**src/rtl/seg7_pkg.sv**
```systemverilog
// Shared definitions for the seven-segment scan readback path:
// segment patterns ({g,f,e,d,c,b,a}, a = bit 0), the blank code and the frame FSM states.
package seg7_pkg;

    localparam logic [6:0] SEG_0     = 7'h3F;
    localparam logic [6:0] SEG_1     = 7'h06;
    localparam logic [6:0] SEG_2     = 7'h5B;
    localparam logic [6:0] SEG_3     = 7'h4F;
    localparam logic [6:0] SEG_4     = 7'h66;
    localparam logic [6:0] SEG_5     = 7'h6D;
    localparam logic [6:0] SEG_6     = 7'h7D;
    localparam logic [6:0] SEG_7     = 7'h07;
    localparam logic [6:0] SEG_8     = 7'h7F;
    localparam logic [6:0] SEG_9     = 7'h6F;
    localparam logic [6:0] SEG_BLANK = 7'h00;

    localparam logic [3:0] BLANK_CODE = 4'hF;

    typedef enum logic [1:0] {
        SYNC,
        COLLECT,
        CHECK
    } scan_state_e;

endpackage

```
**src/rtl/seg7_decode.sv**
```systemverilog
// Combinational seven-segment pattern to BCD decoder; a blank pattern is a legal
// leading-zero-suppressed digit and decodes to BLANK_CODE.
module seg7_decode
    import seg7_pkg::*;
(
    input  logic [6:0] pattern_i,
    output logic       valid_o,
    output logic [3:0] bcd_o
);

    always_comb begin
        // NOTE: every output gets a default before the case so no latch is inferred.
        valid_o = 1'b1;
        bcd_o   = BLANK_CODE;
        unique case (pattern_i)
            SEG_0:     bcd_o = 4'd0;
            SEG_1:     bcd_o = 4'd1;
            SEG_2:     bcd_o = 4'd2;
            SEG_3:     bcd_o = 4'd3;
            SEG_4:     bcd_o = 4'd4;
            SEG_5:     bcd_o = 4'd5;
            SEG_6:     bcd_o = 4'd6;
            SEG_7:     bcd_o = 4'd7;
            SEG_8:     bcd_o = 4'd8;
            SEG_9:     bcd_o = 4'd9;
            SEG_BLANK: bcd_o = BLANK_CODE;
            default:   valid_o = 1'b0;
        endcase
    end

endmodule

```
**src/rtl/seg7_scan_reader.sv**
```systemverilog
// Recovers BCD digits from a multiplexed seven-segment bus, publishing only stable frames.
// Optional macro SEG7_SCAN_READER_ERRCNT_EN adds a saturating err_count output.
module seg7_scan_reader
    import seg7_pkg::*;
#(
    parameter int NUM_DIGITS    = 6,
    parameter int STABLE_FRAMES = 2
) (
    input  logic                    clk,
    input  logic                    reset,
    input  logic [NUM_DIGITS-1:0]   an,
    input  logic [6:0]              seg,
    output logic [4*NUM_DIGITS-1:0] digits,
    output logic                    frame_valid,
    output logic                    frame_err,
    output logic                    sync_lost
`ifdef SEG7_SCAN_READER_ERRCNT_EN
    ,
    output logic [7:0]              err_count
`endif
);

    localparam int IW = (NUM_DIGITS > 1) ? $clog2(NUM_DIGITS) : 1;
    localparam int DW = 4 * NUM_DIGITS;
    localparam logic [DW-1:0] ALL_BLANK = {NUM_DIGITS{BLANK_CODE}};
    localparam logic [IW-1:0] LAST_IDX  = IW'(NUM_DIGITS - 1);
    localparam logic [3:0]    MATCH_MAX = 4'(STABLE_FRAMES);

    logic [NUM_DIGITS-1:0] an_q;
    logic [6:0]            seg_q;
    scan_state_e           state_q, state_d;
    logic [IW-1:0]         idx_q, idx_d;
    logic [DW-1:0]         cur_q, cur_d;
    logic [DW-1:0]         prev_q, prev_d;
    logic [DW-1:0]         digits_q, digits_d;
    logic                  bad_q, bad_d;
    logic [3:0]            match_q, match_d;
    logic                  frame_valid_q, frame_valid_d;
    logic                  frame_err_q, frame_err_d;
    logic                  sync_lost_q, sync_lost_d;

    logic          dec_valid;
    logic [3:0]    dec_bcd;
    logic          commit;
    logic          multi_hot;
    logic [IW-1:0] cidx;
    logic          start_frame;

    seg7_decode u_decode (
        .pattern_i (seg_q),
        .valid_o   (dec_valid),
        .bcd_o     (dec_bcd)
    );

    // A visit ends when an moves away from a one-hot value; seg_q is its last-cycle pattern.
    assign commit    = (an != an_q) && $onehot(an_q);
    assign multi_hot = !$onehot0(an_q);

    always_comb begin
        cidx = '0;
        for (int i = 0; i < NUM_DIGITS; i++) begin
            if (an_q[i]) cidx = IW'(i);
        end
    end

    always_comb begin
        state_d       = state_q;
        idx_d         = idx_q;
        cur_d         = cur_q;
        prev_d        = prev_q;
        digits_d      = digits_q;
        bad_d         = bad_q;
        match_d       = match_q;
        frame_valid_d = 1'b0;
        frame_err_d   = 1'b0;
        sync_lost_d   = 1'b0;
        start_frame   = 1'b0;

        unique case (state_q)
            SYNC: begin
                if (commit && cidx == '0) start_frame = 1'b1;
            end
            COLLECT: begin
                if (commit) begin
                    if (cidx == idx_q) begin
                        cur_d[4*idx_q +: 4] = dec_bcd;
                        bad_d               = bad_q | !dec_valid;
                        if (idx_q == LAST_IDX) state_d = CHECK;
                        else                   idx_d   = idx_q + IW'(1);
                    end else begin
                        sync_lost_d = 1'b1;
                        state_d     = SYNC;
                        if (cidx == '0) start_frame = 1'b1;
                    end
                end
            end
            CHECK: begin
                state_d = SYNC;
                if (bad_q) begin
                    frame_err_d = 1'b1;
                    match_d     = 4'd0;
                end else if (cur_q == prev_q) begin
                    if (match_q < MATCH_MAX) match_d = match_q + 4'd1;
                end else begin
                    match_d = 4'd1;
                end
                prev_d = cur_q;
                if (!bad_q && match_d >= MATCH_MAX) begin
                    digits_d      = cur_q;
                    frame_valid_d = 1'b1;
                end
                if (commit && cidx == '0) start_frame = 1'b1;
            end
            default: state_d = SYNC;
        endcase

        // A digit-0 commit opens a new frame; the frame being checked was already captured above.
        if (start_frame) begin
            cur_d[3:0] = dec_bcd;
            bad_d      = !dec_valid;
            idx_d      = IW'(1);
            state_d    = COLLECT;
        end

        if (multi_hot) begin
            sync_lost_d = 1'b1;
            state_d     = SYNC;
        end
    end

    // NOTE: frame buffers are reset because the first frame is compared against prev_q.
    always_ff @(posedge clk or posedge reset) begin
        if (reset) begin
            an_q          <= '0;
            seg_q         <= '0;
            state_q       <= SYNC;
            idx_q         <= '0;
            cur_q         <= ALL_BLANK;
            prev_q        <= ALL_BLANK;
            digits_q      <= ALL_BLANK;
            bad_q         <= 1'b0;
            match_q       <= 4'd0;
            frame_valid_q <= 1'b0;
            frame_err_q   <= 1'b0;
            sync_lost_q   <= 1'b0;
        end else begin
            an_q          <= an;
            seg_q         <= seg;
            state_q       <= state_d;
            idx_q         <= idx_d;
            cur_q         <= cur_d;
            prev_q        <= prev_d;
            digits_q      <= digits_d;
            bad_q         <= bad_d;
            match_q       <= match_d;
            frame_valid_q <= frame_valid_d;
            frame_err_q   <= frame_err_d;
            sync_lost_q   <= sync_lost_d;
        end
    end

    assign digits      = digits_q;
    assign frame_valid = frame_valid_q;
    assign frame_err   = frame_err_q;
    assign sync_lost   = sync_lost_q;

`ifdef SEG7_SCAN_READER_ERRCNT_EN
    logic [7:0] err_count_q;
    logic [8:0] err_sum;

    // Both pulses in one cycle add two; the count sticks at 255.
    assign err_sum = {1'b0, err_count_q} + 9'(frame_err_q) + 9'(sync_lost_q);

    always_ff @(posedge clk or posedge reset) begin
        if (reset) err_count_q <= 8'd0;
        else       err_count_q <= (err_sum > 9'd255) ? 8'hFF : err_sum[7:0];
    end

    assign err_count = err_count_q;
`endif

endmodule

```
**config.mk**
```make
export PLATFORM = asap7
export DESIGN_NAME = seg7_scan_reader
export DESIGN_NICKNAME = d
export VERILOG_FILES = /design/src/rtl/seg7_pkg.sv /design/src/rtl/seg7_decode.sv /design/src/rtl/seg7_scan_reader.sv
export SDC_FILE = /design/constraint.sdc
export NUM_CORES = 1
export LEC_CHECK = 0
export BUFFER_PORTS_ARGS = -buffer_cell BUFx2_ASAP7_75t_R
export CAP_MARGIN = 20
export CORE_UTILIZATION = 40
export CORNER = TC
export CTS_BUF_LIST = BUFx8_ASAP7_75t_R
export CTS_CLUSTER_DIAMETER = 25
export DETAILED_ROUTE_END_ITERATION = 10
export MAX_ROUTING_LAYER = M5
export SKIP_LAST_GASP = 1
export SYNTH_ARGS = -nofsm -noshare
export SYNTH_HDL_FRONTEND = slang
export SYNTH_SLANG_ARGS = --single-unit
```
**constraint.sdc**
```tcl
# times in ps, capacitances in fF
create_clock -name clk -period 1040 [get_ports clk]
set_clock_uncertainty 20 [all_clocks]
set_input_delay 52 -clock clk [delete_from_list [all_inputs] [get_ports clk]]
set_output_delay 52 -clock clk [all_outputs]
set_load 10 [all_outputs]
```
**asap7_excerpts/config.mk**
```make
# Excerpt of asap7/config.mk
# A value set with ?= is a default, which the design's own settings replace.
export DONT_USE_CELLS          = *x1p*_ASAP7* *xp*_ASAP7*
export DONT_USE_CELLS          += SDF* ICG*
export MIN_ROUTING_LAYER       ?= M2
export MIN_CLK_ROUTING_LAYER   ?= M4
export MAX_ROUTING_LAYER       ?= M7
```
**asap7_excerpts/tech.lef**
```lef
# Excerpt of asap7/lef/asap7_tech_1x_201209.lef
LAYER M1
  TYPE ROUTING ;
  DIRECTION VERTICAL ;
  PITCH 0.036 ;
  WIDTH 0.018 ;
END M1
LAYER M2
  TYPE ROUTING ;
  DIRECTION HORIZONTAL ;
  WIDTH 0.018 ;
  PITCH 0.045 0.036 ;
END M2
LAYER M3
  TYPE ROUTING ;
  DIRECTION VERTICAL ;
  PITCH 0.036 ;
  WIDTH 0.018 ;
END M3
LAYER M4
  TYPE ROUTING ;
  DIRECTION HORIZONTAL ;
  PITCH 0.048 ;
  WIDTH 0.024 ;
END M4
LAYER M5
  TYPE ROUTING ;
  DIRECTION VERTICAL ;
  PITCH 0.048 ;
  WIDTH 0.024 ;
END M5
LAYER M6
  TYPE ROUTING ;
  DIRECTION HORIZONTAL ;
  PITCH 0.064 ;
  WIDTH 0.032 ;
END M6
LAYER M7
  TYPE ROUTING ;
  DIRECTION VERTICAL ;
  PITCH 0.064 ;
  WIDTH 0.032 ;
  TYPE ROUTING ;
  DIRECTION VERTICAL ;
END M7
# Excerpt of asap7/lef/asap7sc7p5t_28_R_1x_220121a.lef
SITE asap7sc7p5t
  CLASS CORE ;
  SIZE 0.054 BY 0.270 ;
END asap7sc7p5t
```
**asap7_excerpts/setRC.tcl**
```tcl
# Excerpt of asap7/setRC.tcl
# Resistance in kohm and capacitance in fF, per um of wire. Final timing uses extracted values instead.
set_layer_rc -layer M2 -resistance 4.62311E-02 -capacitance 1.84542E-01
set_layer_rc -layer M3 -resistance 3.63251E-02 -capacitance 1.53955E-01
set_layer_rc -layer M4 -resistance 2.03083E-02 -capacitance 1.89434E-01
set_layer_rc -layer M5 -resistance 1.93005E-02 -capacitance 1.71593E-01
set_layer_rc -layer M6 -resistance 1.18619E-02 -capacitance 1.76146E-01
set_layer_rc -layer M7 -resistance 1.25311E-02 -capacitance 1.47030E-01
set_wire_rc -signal -resistance 3.23151E-02 -capacitance 1.73323E-01
set_wire_rc -clock -resistance 5.13971E-02 -capacitance 1.44549E-01
```
**asap7_excerpts/cells.lib**
```liberty
/* Parts of the Liberty data used for synthesis and timing (excerpt, values as in the source).
   Cells: for some kinds of gate, the type with the most instances after synthesis of run 1. Some
   cells of the worst setup path after layout of run 1 are included. Some of that path's arcs have
   their delay table, with only the index points near the path's slews and loads. Of an arc's
   conditions, only those that set its delay on the path are kept. Units and nominal conditions, the
   same in each file, are given once. Other cells, attributes and tables are omitted. */
/* asap7/lib/NLDM/asap7sc7p5t_INVBUF_RVT_TT_nldm_220122.lib.gz */
library (asap7sc7p5t_INVBUF_RVT_TT_nldm_211120) {
  delay_model : table_lookup;
  capacitive_load_unit (1,ff);
  leakage_power_unit : "1pW";
  time_unit : "1ps";
  voltage_unit : "1V";
  nom_temperature : 25;
  nom_voltage : 0.7;
  operating_conditions (PVT_0P7V_25C) {
    process : 1;
    temperature : 25;
    voltage : 0.7;
  }
  lu_table_template (delay_template_7x7_x1) {
    variable_1 : input_net_transition;
    variable_2 : total_output_net_capacitance;
  }
  cell (INVx1_ASAP7_75t_R) {
    area : 0.04374;
    leakage_power () {
      value : 51.1588;
    }
    pin (Y) {
      direction : output;
      function : "!A";
      max_capacitance : 46.08;
      timing () {
        related_pin : "A";
        timing_sense : negative_unate;
        timing_type : combinational;
        cell_rise (delay_template_7x7_x1) {
          index_1 ("40, 80");
          index_2 ("1.44, 2.88");
          values ( \
            "20.6986, 28.2361", \
            "28.1233, 38.7407" \
          );
        }
      }
    }
    pin (A) {
      direction : input;
      capacitance : 0.619928;
      rise_capacitance : 0.619928;
      fall_capacitance : 0.619647;
    }
  }
}
/* asap7/lib/NLDM/asap7sc7p5t_OA_RVT_TT_nldm_211120.lib.gz */
library (asap7sc7p5t_OA_RVT_TT_nldm_211120) {
  lu_table_template (delay_template_7x7_x1) {
    variable_1 : input_net_transition;
    variable_2 : total_output_net_capacitance;
  }
  cell (OA21x2_ASAP7_75t_R) {
    area : 0.10206;
    leakage_power () {
      value : 177.822;
    }
    pin (Y) {
      direction : output;
      function : "(A1 * B) + (A2 * B)";
      max_capacitance : 92.16;
      timing () {
        related_pin : "B";
        timing_sense : positive_unate;
        timing_type : combinational;
        when : "(A1 * !A2)";
        cell_rise (delay_template_7x7_x1) {
          index_1 ("20, 40, 80");
          index_2 ("1.44, 2.88");
          values ( \
            "25.2324, 28.9025", \
            "29.2952, 33.0099", \
            "35.3927, 39.2085" \
          );
        }
      }
    }
    pin (A1) {
      direction : input;
      capacitance : 0.554684;
      rise_capacitance : 0.547145;
      fall_capacitance : 0.554684;
    }
    pin (A2) {
      direction : input;
      capacitance : 0.584891;
      rise_capacitance : 0.583924;
      fall_capacitance : 0.584891;
    }
    pin (B) {
      direction : input;
      capacitance : 0.572654;
      rise_capacitance : 0.572654;
      fall_capacitance : 0.565111;
    }
  }
}
/* asap7/lib/NLDM/asap7sc7p5t_SEQ_RVT_TT_nldm_220123.lib */
library (asap7sc7p5t_SEQ_RVT_TT_nldm_220123) {
  lu_table_template (delay_template_7x7) {
    variable_1 : input_net_transition;
    variable_2 : total_output_net_capacitance;
  }
  cell (DFFASRHQNx1_ASAP7_75t_R) {
    area : 0.37908;
    leakage_power () {
      value : 288.555;
    }
    pin (QN) {
      direction : output;
      function : "IQN";
      max_capacitance : 46.08;
      timing () {
        related_pin : "CLK";
        timing_sense : non_unate;
        timing_type : rising_edge;
        cell_fall (delay_template_7x7) {
          index_1 ("10, 20");
          index_2 ("1.44, 2.88, 5.76, 11.52");
          values ( \
            "59.8579, 68.9454, 82.3745, 103.994", \
            "63.2169, 72.3062, 85.7377, 107.359" \
          );
        }
      }
    }
    pin (CLK) {
      direction : input;
      capacitance : 0.462899;
      rise_capacitance : 0.462899;
      fall_capacitance : 0.461096;
    }
    pin (D) {
      direction : input;
      capacitance : 0.561679;
      rise_capacitance : 0.561679;
      fall_capacitance : 0.558755;
    }
    pin (RESETN) {
      direction : input;
      capacitance : 0.73979;
      rise_capacitance : 0.73979;
      fall_capacitance : 0.737324;
    }
    pin (SETN) {
      direction : input;
      capacitance : 1.07945;
      rise_capacitance : 1.07724;
      fall_capacitance : 1.07945;
    }
    ff (IQN,IQNN) {
      clear : "!SETN";
      clocked_on : "CLK";
      next_state : "!D";
      preset : "!RESETN";
    }
  }
}
/* asap7/lib/NLDM/asap7sc7p5t_SIMPLE_RVT_TT_nldm_211120.lib.gz */
library (asap7sc7p5t_SIMPLE_RVT_TT_nldm_211120) {
  lu_table_template (delay_template_7x7_x1) {
    variable_1 : input_net_transition;
    variable_2 : total_output_net_capacitance;
  }
  cell (AND3x1_ASAP7_75t_R) {
    area : 0.08748;
    leakage_power () {
      value : 100.76;
    }
    pin (Y) {
      direction : output;
      function : "(A * B * C)";
      max_capacitance : 46.08;
    }
    pin (A) {
      direction : input;
      capacitance : 0.589755;
      rise_capacitance : 0.589102;
      fall_capacitance : 0.589755;
    }
    pin (B) {
      direction : input;
      capacitance : 0.553015;
      rise_capacitance : 0.553015;
      fall_capacitance : 0.541101;
    }
    pin (C) {
      direction : input;
      capacitance : 0.55229;
      rise_capacitance : 0.55229;
      fall_capacitance : 0.539277;
    }
  }
  cell (NAND2x1_ASAP7_75t_R) {
    area : 0.08748;
    leakage_power () {
      value : 91.2355;
    }
    pin (Y) {
      direction : output;
      function : "(!A) + (!B)";
      max_capacitance : 46.08;
      timing () {
        related_pin : "B";
        timing_sense : negative_unate;
        timing_type : combinational;
        cell_rise (delay_template_7x7_x1) {
          index_1 ("20, 40, 80");
          index_2 ("0.72, 1.44");
          values ( \
            "13.3084, 16.7799", \
            "17.7759, 22.5123", \
            "24.1527, 30.6965" \
          );
        }
      }
    }
    pin (A) {
      direction : input;
      capacitance : 0.990183;
      rise_capacitance : 0.990183;
      fall_capacitance : 0.953971;
    }
    pin (B) {
      direction : input;
      capacitance : 0.990331;
      rise_capacitance : 0.988843;
      fall_capacitance : 0.990331;
    }
  }
  cell (OR4x1_ASAP7_75t_R) {
    area : 0.10206;
    pin (Y) {
      direction : output;
      function : "(A) + (B) + (C) + (D)";
      max_capacitance : 46.08;
      timing () {
        related_pin : "A";
        timing_sense : positive_unate;
        timing_type : combinational;
        cell_fall (delay_template_7x7_x1) {
          index_1 ("20, 40");
          index_2 ("2.88, 5.76");
          values ( \
            "45.5377, 56.5837", \
            "51.1899, 62.2446" \
          );
        }
      }
    }
    pin (A) {
      direction : input;
      capacitance : 0.596175;
      rise_capacitance : 0.596175;
      fall_capacitance : 0.592498;
    }
    pin (B) {
      direction : input;
      capacitance : 0.551855;
      rise_capacitance : 0.541074;
      fall_capacitance : 0.551855;
    }
    pin (C) {
      direction : input;
      capacitance : 0.547777;
      rise_capacitance : 0.537029;
      fall_capacitance : 0.547777;
    }
    pin (D) {
      direction : input;
      capacitance : 0.567232;
      rise_capacitance : 0.554792;
      fall_capacitance : 0.567232;
    }
  }
}
```
# Cells and area after synthesis of run 1, for the excerpt's cell types

Instances and area:

| cell type        | count | total area (um^2) |
|---|---|---|
| DFFASRHQNx1      | 98    | 37.150 |
| OA21x2           | 57    | 5.817 |
| INVx1            | 53    | 2.318 |
| NAND2x1          | 47    | 4.112 |
| AND3x1           | 27    | 2.362 |
| OR4x1            | 3     | 0.306 |
| other types (32) | 168   | 19.435 |
| total            | 453   | 71.500 |

# Cell delays on the worst setup path of the routed design of run 1

Extracted parasitics: loads include the wires, and delays are computed at the effective capacitance, not at the whole load.

Path kind: reg2reg
Clock arrival at the launching flip-flop: 54.5 ps

Arcs:

| cell type   | timing arc | edge in and out | input wire delay (ps) | input transition (ps) | output load (fF) | cell delay (ps) | arrival at the output (ps) |
|---|---|---|---|---|---|---|---|
| DFFASRHQNx1 | CLK->QN    | rise->fall      | 0.0                   | 17.2                  | 3.87             | 75.8            | 130.3 |
| INVx1       | A->Y       | fall->rise      | 0.3                   | 46.0                  | 2.24             | 26.2            | 156.8 |
| FAx1        | CI->SN     | rise->fall      | 0.2                   | 31.2                  | 3.24             | 91.6            | 248.6 |
| XNOR2x1     | A->Y       | fall->fall      | 0.3                   | 97.7                  | 0.53             | 36.8            | 285.8 |
| AO32x2      | B1->Y      | fall->fall      | 0.0                   | 19.4                  | 4.35             | 46.6            | 332.4 |
| OR4x1       | A->Y       | fall->fall      | 0.7                   | 26.1                  | 3.32             | 48.7            | 381.8 |
| OR5x1       | D->Y       | fall->fall      | 0.6                   | 32.9                  | 8.22             | 82.1            | 464.4 |
| NAND2x1     | B->Y       | fall->rise      | 1.1                   | 70.5                  | 0.72             | 22.6            | 488.1 |
| OA21x2      | B->Y       | rise->rise      | 0.1                   | 23.8                  | 0.64             | 24.0            | 512.1 |

Arrival: 512.2 ps
Required time: 1057.0 ps
Path slack: 544.9 ps

==> results by stage, run 1 <==
Clocking:
- TritonCTS built the clock tree.
- TritonCTS created 9 clock buffers.
- Counting along the longest clock path gives a buffer depth of 2.
- The number of resized instances in the post-cts repair step is 0.
- The clock-pin slew reported for the worst setup and hold paths after clock tree synthesis is 18 ps.
- The clock drives 98 sinks.
- The level count of the clock H-tree is 3.
- The root buffer selected by CTS is BUFx8.
- At the later pin of the worst-skew pair, clock insertion delay measures 56 ps.

Yosys:
- For this run, the number of Yosys warnings is 1.
- The primary flip-flop cell chosen by synthesis mapping is DFFASRHQNx1.
- The synthesized netlist devotes 7.22% of its cell area to XOR and XNOR gates.
- The synthesized netlist devotes 17.5% of its cell area to compound gates.
- The area fraction in and, or, nand and nor cells after synthesis is 16.5%.
- Counting every instance in the synthesized netlist gives 453.
- The flip-flop and latch count after synthesis is 98.
- After synthesis, the netlist uses 38 different library cells.
- The post-synthesis async set-or-reset flop share is 100%.
- The post-synthesis adder-cell area fraction is 0.469%.
- After synthesis, the largest family of logic cells by area is compound AO/OA/AOI/OAI gates.
- For this run, the register share of the synthesized area comes to 52.0%.
- The summed instance area of the synthesized netlist is 71.5 um^2.
- The post-synthesis area per instance is 0.158 um^2.

Final layout:
- For this run, the share of the core covered by cells in the final layout is 47.5%.
- The number of antenna diodes in the final layout is 0.
- The count of cells in the finished layout, fillers not included, comes to 710.
- The final net count is 624.
- Summing all flip-flop and latch instances after layout gives 37.1 um^2.
- The post-route netlist has 30.1% of its cells at a drive strength greater than 1.
- The number of fillers in the final layout is 909.
- The top cell types in the final layout, fill and taps aside, are DFFASRHQNx1 (98), TIEHIx1 (98), BUFx2 (67).
- The combined area of the multi-input logic cells is 29.8 um^2.
- The relative area change from synthesis to final layout is 17.1%.

Flow run:
- Across the run, the number of max-cap violations was 0.

Power:
- The maximum vdd ir drop is 0.775 mV.
- For this design the ratio of total power to cell area is 2110 mW/mm^2.
- For this design the static power due to leakage is 62.5 nW.
- Overall power consumption after layout is estimated at 177 uW.

Setup path:
- STA classifies the critical path endpoint as a flip-flop.
- The startpoint class of the critical path is a flip-flop.
- The worst-path maximum fanout is 9.
- At the worst endpoint, the arrival time is 512 ps.
- The slack of the worst reg-to-reg path is 545 ps.
- The type of the worst setup path is flip-flop to flip-flop.
- At the worst endpoint, the required time is 1057 ps.

Routing:
- The remaining design rule violation count is 0.
- The mean number of vias per cell is 6.53.
- The detailed-route via count is 4638.
- The overall routed net length is 1.31 mm.
- The initial detailed-routing violation count is 95.
- The pre-antenna-repair detailed-routing pass consisted of 3 iterations.
- The number of antenna-violating nets in the routed design is 0.
- The average wire per cell in the routed design is 1.85 um.

Floorplanning:
- The die is 15.4 um tall.
- For this configuration, the core starts out at a cell density of 40.5%.
- The core area is 176 um^2.
- The floorplan has 49 rows.
- From left edge to right edge, the die measures 15.4 um.
- The floorplan step defined a die boundary enclosing 236 um^2.
- 42 I/O pins were placed.

STA:
- The setup total negative slack is 0 ps.
- After layout, the worst path uses 47.6% of the clock period.
- The total count of hold-check failures in the final report is 0.
- For the pin with the worst max-slew slack, the measured transition is 226 ps.
- The number of max-slew violations in the final report was 0.
- Setup violations remaining at the end of the flow were counted as 0.
- In this run the tightest slew margin relative to its limit is 29.4%.
- The worst path setup slack after routing is 545 ps.
- The clock period minus worst slack is 495 ps.
- The highest clock rate is 2.02 GHz.
- Setup repair after global routing left no endpoint under its margin.

Place:
- The detailed placer's ending HPWL is 907 um.
- Including well taps, the total number of placed cells is 669.
- Routability-driven placement finished with a final weighted congestion of 0.563.
- Buffers placed on the I/O ports in this run total 41.
- Prior to clock tree synthesis, the placed netlist has a worst setup slack of 550 ps.

Worst hold path:
- In this run the worst hold path is classified as primary input to flip-flop.

GRT:
- The global route total overflow is 0.
- The first global-routing pass estimated 2.13 mm of wire.
- The via count of the first global-routing pass is 4309.
- Global routing used 9.37% of the available tracks.
- Entering global routing, the biggest net connects 62 pins.

Status:
- The run finished with clean final reports.
kinds of logic (layout without fill, tap and decap cells):
group           Yosys count  after routing
buf+inv                  77            139
flops                    98             98
simple gates            127            127
xor+xnor                 32             32
fa+ha+maj                 2              2
other cells               1             98
compound gates          116            116
power by group:
part           internal (mW)  total [mW]  switching, mW
combinational         0.0124      0.0275         0.0151
clock                 0.0368      0.0731         0.0363
sequential            0.0716      0.0763        0.00468
total                  0.121       0.177         0.0560
sequential cells by signal (all words and copies together), names as in the netlist:
name	cells
frame_err	1
an_q	6
frame_valid	1
sync_lost	1
prev_q	24
state_q	2
bad_q	1
match_q	4
idx_q	3
seg_q	7
digits	24
cur_q	24
cell type report:
cell class	count	share of cell area, %
clock buffer	11	2.30
timing repair buffer	69	6.04
multi-input combinational	277	35.5
inverter	55	2.98
sequential	98	44.4
clock inverter	4	0.261
tie	98	5.12
tap	98	3.41
final timing paths:
kind | startpoint | to | depth (start not counted)
hold reg to reg | prev_q[13] | prev_q[13] | 1
setup reg to reg | an_q[3] | cur_q[6] | 8
setup / recovery | an_q[3] | cur_q[6] | 8
max in group asynchronous | reset | cur_q[21] | 3
hold / removal | seg[3] | seg_q[3] | 3
min in group asynchronous | reset | frame_valid | 2
metal layers:
layer	share of wire, %	wire (um)	track usage (%)
M2	39	508	16.2
M3	52	688	14.9
M4	6.2	81	1.60
M5	2.6	34	2.39
M6	0	0	-
M7	0	0	-
per-stage QoR:
step                hold WS (ps)  cell area, um^2
global placement            37.4             79.7
floorplan                   21.6             75.7
finish                      10.1             83.7
CTS                         8.53             83.7
detailed placement          37.5             79.7
global route                7.10             83.7
Yosys cell counts (all sizes together) (2+ instances only):
master / n / area (um^2)
OR4: 3 / 0.306
XNOR2: 25 / 4.04
AND4: 10 / 1.02
AOI22: 3 / 0.437
AO32: 5 / 0.598
OAI21: 2 / 0.233
OR5: 5 / 0.583
BUF: 22 / 2.08
INV: 55 / 2.46
AND3: 27 / 2.36
NAND2: 48 / 4.26
XOR2: 7 / 1.12
AOI21: 25 / 2.92
OR2: 3 / 0.262
AND5: 4 / 0.467
AOI211: 2 / 0.350
OA21: 57 / 5.82
AO21: 19 / 1.66
OR3: 13 / 1.14
DFFASRHQN: 98 / 37.1
NOR2: 9 / 0.787
AND2: 3 / 0.262
timing repair:
item                       4_1_cts  5_1_grt
hold buffers                    26        0
setup buffers                    0        0
hold endpoints to repair        13        0
setup endpoints to repair        0        0
critical path: stages (launching register included):
cell and delay [ps]:
DFFASRHQNx1 76, INVx1 26, FAx1 92, XNOR2x1 37, AO32x2 47, OR4x1 49, OR5x1 82, NAND2x1 23
OA21x2 24
Power figures use the tool's default switching activity.
==> inputs of run 2 (changes only) <==
Settings changed: ABC_AREA set to 1.
Clock period 1040 ps to 505 ps, I/O delays scaled along.
==> run 2 against run 1 <==
Combinational power is 100% higher. Area after synthesis is 11% higher. Sequential power up 95%. Synthesized cell count grew 16%. Via count is 4.3% higher. Setup slack worse by 470 ps. Fmax grew 14%. Non-clock buffer count increased by 29.
==> results by stage, run 2 <==
Status:
- Result of the run: finished clean (unchanged).

Clocking:
- The clock-pin slew reported for the worst setup and hold paths after clock tree synthesis was 20 ps (was 18 ps).
- The CTS tree is built (unchanged).
- The root buffer selected by CTS is BUFx8 (unchanged).
- The clock sink total is 98 (unchanged).
- The clock latency of the later-clocked register in the worst-skew pair was 56 ps (about the same).
- The maximum number of buffers from clock root to sink is 2 (unchanged).
- The number of resized instances in the post-cts repair step is 0 (unchanged).
- The level count of the clock H-tree is 3 (unchanged).
- The number of clock buffers inserted by TritonCTS was 9 (unchanged).

GRT:
- The first-pass GRT wire length is 2.21 mm (was 2.13 mm).
- The total routing resource utilization after global routing came to 8.35% (was 9.37%).
- The via count of the first global-routing pass is 4672 (was 4309).
- The maximum number of pins on one net before global-route repair was 52 (was 62).
- The global route total overflow is 0 (unchanged).

Routing:
- The routed length on M4 is 67 um (was 81 um).
- The number of optimization iterations in the first detailed-route pass is 3 (unchanged).
- The initial detailed-routing violation count is 71 (was 95).
- The uppermost metal layer occupied by signal nets is M5 (unchanged).
- The length of routed M3 wiring is 681 um (was 688 um).
- The detailed-route via count is 4839 (was 4638).
- The mean number of vias per cell is 5.88 (was 6.53).
- The remaining design rule violation count is 0 (unchanged).
- The average wire per cell in the routed design is 1.59 um (was 1.85 um).
- The post-route M2 wirelength is 529 um (was 508 um).
- The overall routed net length is 1.31 mm (about the same).
- The number of antenna-violating nets in the routed design is 0 (unchanged).

Yosys:
- The number of warnings printed during yosys synthesis is 1 (unchanged).
- The sequential-to-total area share from yosys stat is 46.6% (was 52.0%).
- The post-synthesis cell count is 527 (was 453).
- The summed instance area of the synthesized netlist came to 79.7 um^2 (was 71.5 um^2).
- Leading cell types by count after synthesis: DFFASRHQNx1 (98), INVx1 (84), OAI21x1 (62) (was DFFASRHQNx1 (98), OA21x2 (57), INVx1 (53)).
- The area share of the leading cell type in the synthesized netlist is 46.6% (was 52.0%).
- The post-synthesis area per instance came to 0.151 um^2 (was 0.158 um^2).
- The largest area contributor in the synthesized netlist is DFFASRHQNx1 (unchanged).
- The flip-flop and latch count after synthesis is 98 (unchanged).
- The post-synthesis async set-or-reset flop share is 100% (unchanged).
- The primary flip-flop cell chosen by synthesis mapping is DFFASRHQNx1 (unchanged).
- Largest cells by area after synthesis: DFFASRHQNx1 (47%), OAI21x1 (9.1%), NAND3x1 (7.0%) (was DFFASRHQNx1 (52%), OA21x2 (8.1%), NAND2x1 (5.8%)).
- The number of distinct library cell variants in the gate-level netlist after synthesis is 35 (was 38).
- The most frequent cell after synthesis is DFFASRHQNx1 (unchanged).

Floorplanning:
- The standard-cell row count is 51 (was 49).
- The initial standard-cell utilization of the core is 41.2% (was 40.5%).
- The core area is 193 um^2 (was 176 um^2).
- The vertical die dimension is 16.1 um (was 15.4 um).
- The horizontal die dimension is 16.1 um (was 15.4 um).
- The area of the die is 260 um^2 (was 236 um^2).
- The number of placed I/O pins is 42 (unchanged).

Power:
- The maximum vdd ir drop is 1.41 mV (was 0.775 mV).
- The switching part of the total power is 32.9% (was 31.7%).
- The clock network power share is 43.3% (was 41.3%).
- The combinational share of power is 15.5% (was 15.6%).
- The post-layout total power was 362 uW (was 177 uW).
- The internal power contribution came to 243 uW (was 121 uW).
- The share of total power in sequential cells is 41.1% (was 43.1%).
- The switching power is 119 uW (was 56.0 uW).
- The total power density per cell area came to 3820 mW/mm^2 (was 2110 mW/mm^2).
- The leakage power is 70.8 nW (was 62.5 nW).

Flow run:
- The max-cap check violation count was 0 (unchanged).

Setup path:
- The worst endpoint data arrival time was 451 ps (was 512 ps).
- Cell-by-cell listing of the critical path: INVx1 > FAx1 > BUFx3 > XOR2x1 > OAI21x1 > AND2x2 > INVx1 > NOR2x1 > AND3x1 > NAND2x1 > OAI21x1 (was INVx1 > FAx1 > XNOR2x1 > AO32x2 > OR4x1 > OR5x1 > NAND2x1 > OA21x2).
- The highest-delay cell along the critical path is DFFASRHQNx1 (was FAx1).
- The required time at the endpoint of the critical path was 521 ps (was 1057 ps).
- The worst-path maximum fanout is 8 (was 9).
- The delay of the slowest cell on the worst path came to 71 ps (was 92 ps).
- The startpoint class of the critical path is a flip-flop (unchanged).
- The type of the worst setup path was flip-flop to flip-flop (unchanged).
- The type of destination of the critical path is a flip-flop (unchanged).

Place:
- The detailed placer's ending HPWL is 965 um (was 907 um).
- The number of buffers inserted by port buffering is 41 (unchanged).
- The final estimated routing congestion in global placement is 0.615 (was 0.563).
- The post-placement cell count is 756 (was 669).

STA:
- The number of max-slew violations in the final report is 0 (unchanged).
- The share of the cycle needed by the critical path after routing came to 86.2% (was 47.6%).
- The total count of hold-check failures in the final report was 0 (unchanged).
- The actual transition at the worst max-transition pin is 211 ps (was 226 ps).
- Setup repair after global routing missed its margin: false (unchanged).
- The clock period minus worst slack is 435 ps (was 495 ps).
- The worst max-slew margin expressed relative to the limit is 33.9% (was 29.4%).
- The final-report setup violation count is 0 (unchanged).
- The highest clock rate is 2.30 GHz (was 2.02 GHz).

Final layout:
- The relative area change from synthesis to final layout is 19.1% (was 17.1%).
- The final core utilization was 49.1% (was 47.5%).
- The antenna diode count was 0 (unchanged).
- The number of fillers in the final layout is 981 (was 909).
- The share of cells above drive strength 1 is 24.7% (was 30.1%).
- Most frequent cells in the layout: DFFASRHQNx1 (98), TIEHIx1 (98), BUFx2 (91) (was DFFASRHQNx1 (98), TIEHIx1 (98), BUFx2 (67)).
- The post-route non-filler standard cell count is 823 (was 710).
- The area used by sequential logic in the layout is 37.1 um^2 (unchanged).
- The final net count was 732 (was 624).
- The combined area of the multi-input logic cells came to 36.7 um^2 (was 29.8 um^2).

Worst hold path:
- The worst min-delay path category is primary input to flip-flop (unchanged).
-- run 2: cell count changes after synthesis, moves of 8 or more --
| cell | change |
|---|---|
| NAND3x1 | +34 |
| INVx1 | +31 |
| OA21x2 | -52 |
| OAI21x1 | +60 |
| NOR2x1 | +36 |
| AO21x1 | +11 |
| OR3x1 | -10 |
| AND4x1 | -8 |
| AND3x1 | -8 |
| AOI21x1 | -15 |
-- run 2: final timing paths --
check	slack [ps]	to	startpoint	cells past startpoint
worst max-delay path	70	cur_q[18]	an_q[1]	11
worst min-delay path	2	an_q[1]	an[1]	4
worst max register to register	70	cur_q[18]	an_q[1]	11
worst min register to register	36	digits[21]	digits[21]	1
max in group asynchronous	319	cur_q[16]	reset	4
min in group asynchronous	6	state_q[1]	reset	3
-- run 2: power groups by stage --
stage | Clock, mW | Sequential [mW] | Combinational (mW)
2_1_floorplan | 0 | 0.151 | 0.0458
3_3_place_gp | 0 | 0.153 | 0.0490
3_5_place_dp | 0 | 0.153 | 0.0496
4_1_cts | 0.160 | 0.149 | 0.0560
5_1_grt | 0.167 | 0.149 | 0.0599
6_report | 0.157 | 0.149 | 0.0563
-- run 2: repair_timing --
action / CTS / global route
setup buffers: 1 / 0
endpoints found under the hold margin: 19 / 3
hold buffers: 47 / 3
endpoints found under the setup margin: 4 / 0
-- run 2: kinds of logic after synthesis --
family	count (synthesis)	share of synthesized area [%]
and+or+nand+nor	175	23.9
AOI/OAI and AO/OA	111	15.2
buffers and inverters	108	7.25
DFF	98	46.6
xor gates and xnor gates	33	6.68
adders and majority gates	1	0.256
other	1	0.0549
-- run 2: layout make-up --
| cell class | count | area share [%] |
|---|---|---|
| multi-input cells | 320 | 38.7 |
| repair buffers | 98 | 7.70 |
| flip-flops and latches | 98 | 39.1 |
| well taps | 102 | 3.13 |
| clock buffers | 11 | 2.03 |
| tie cells | 98 | 4.52 |
| inverters | 91 | 4.42 |
| clock inverters | 5 | 0.369 |
-- run 2: critical path, delay by kind of cell, from the launching register on --
kind            cells  cell delay (ps)
fa+ha+maj           1               44
buf+inv             3               71
xor+xnor            1               30
flops               1               71
compound gates      2               28
simple gates        4              147
-- run 2: per-stage QoR --
stage	setup WS, ps	TNS, ps	hold WS (ps)	cell area [um^2]
after floorplan	19.2	0	-5.13	83.9
after global placement	-2.63	-10.2	10.6	88.9
after detailed placement	-19.5	-75.0	10.7	88.9
after CTS	71.9	0	0.102	94.7
after global routing	50.3	0	0.579	94.9
final	69.9	0	2.12	94.9
-- run 2: per-layer routing --
layer | global-route usage, % | vias up
M1 | - | 1938
M2 | 14.5 | 2729
M3 | 13.4 | 139
M4 | 1.78 | 33
M5 | 1.63 | 0
M6 | - | 0
M7 | - | -
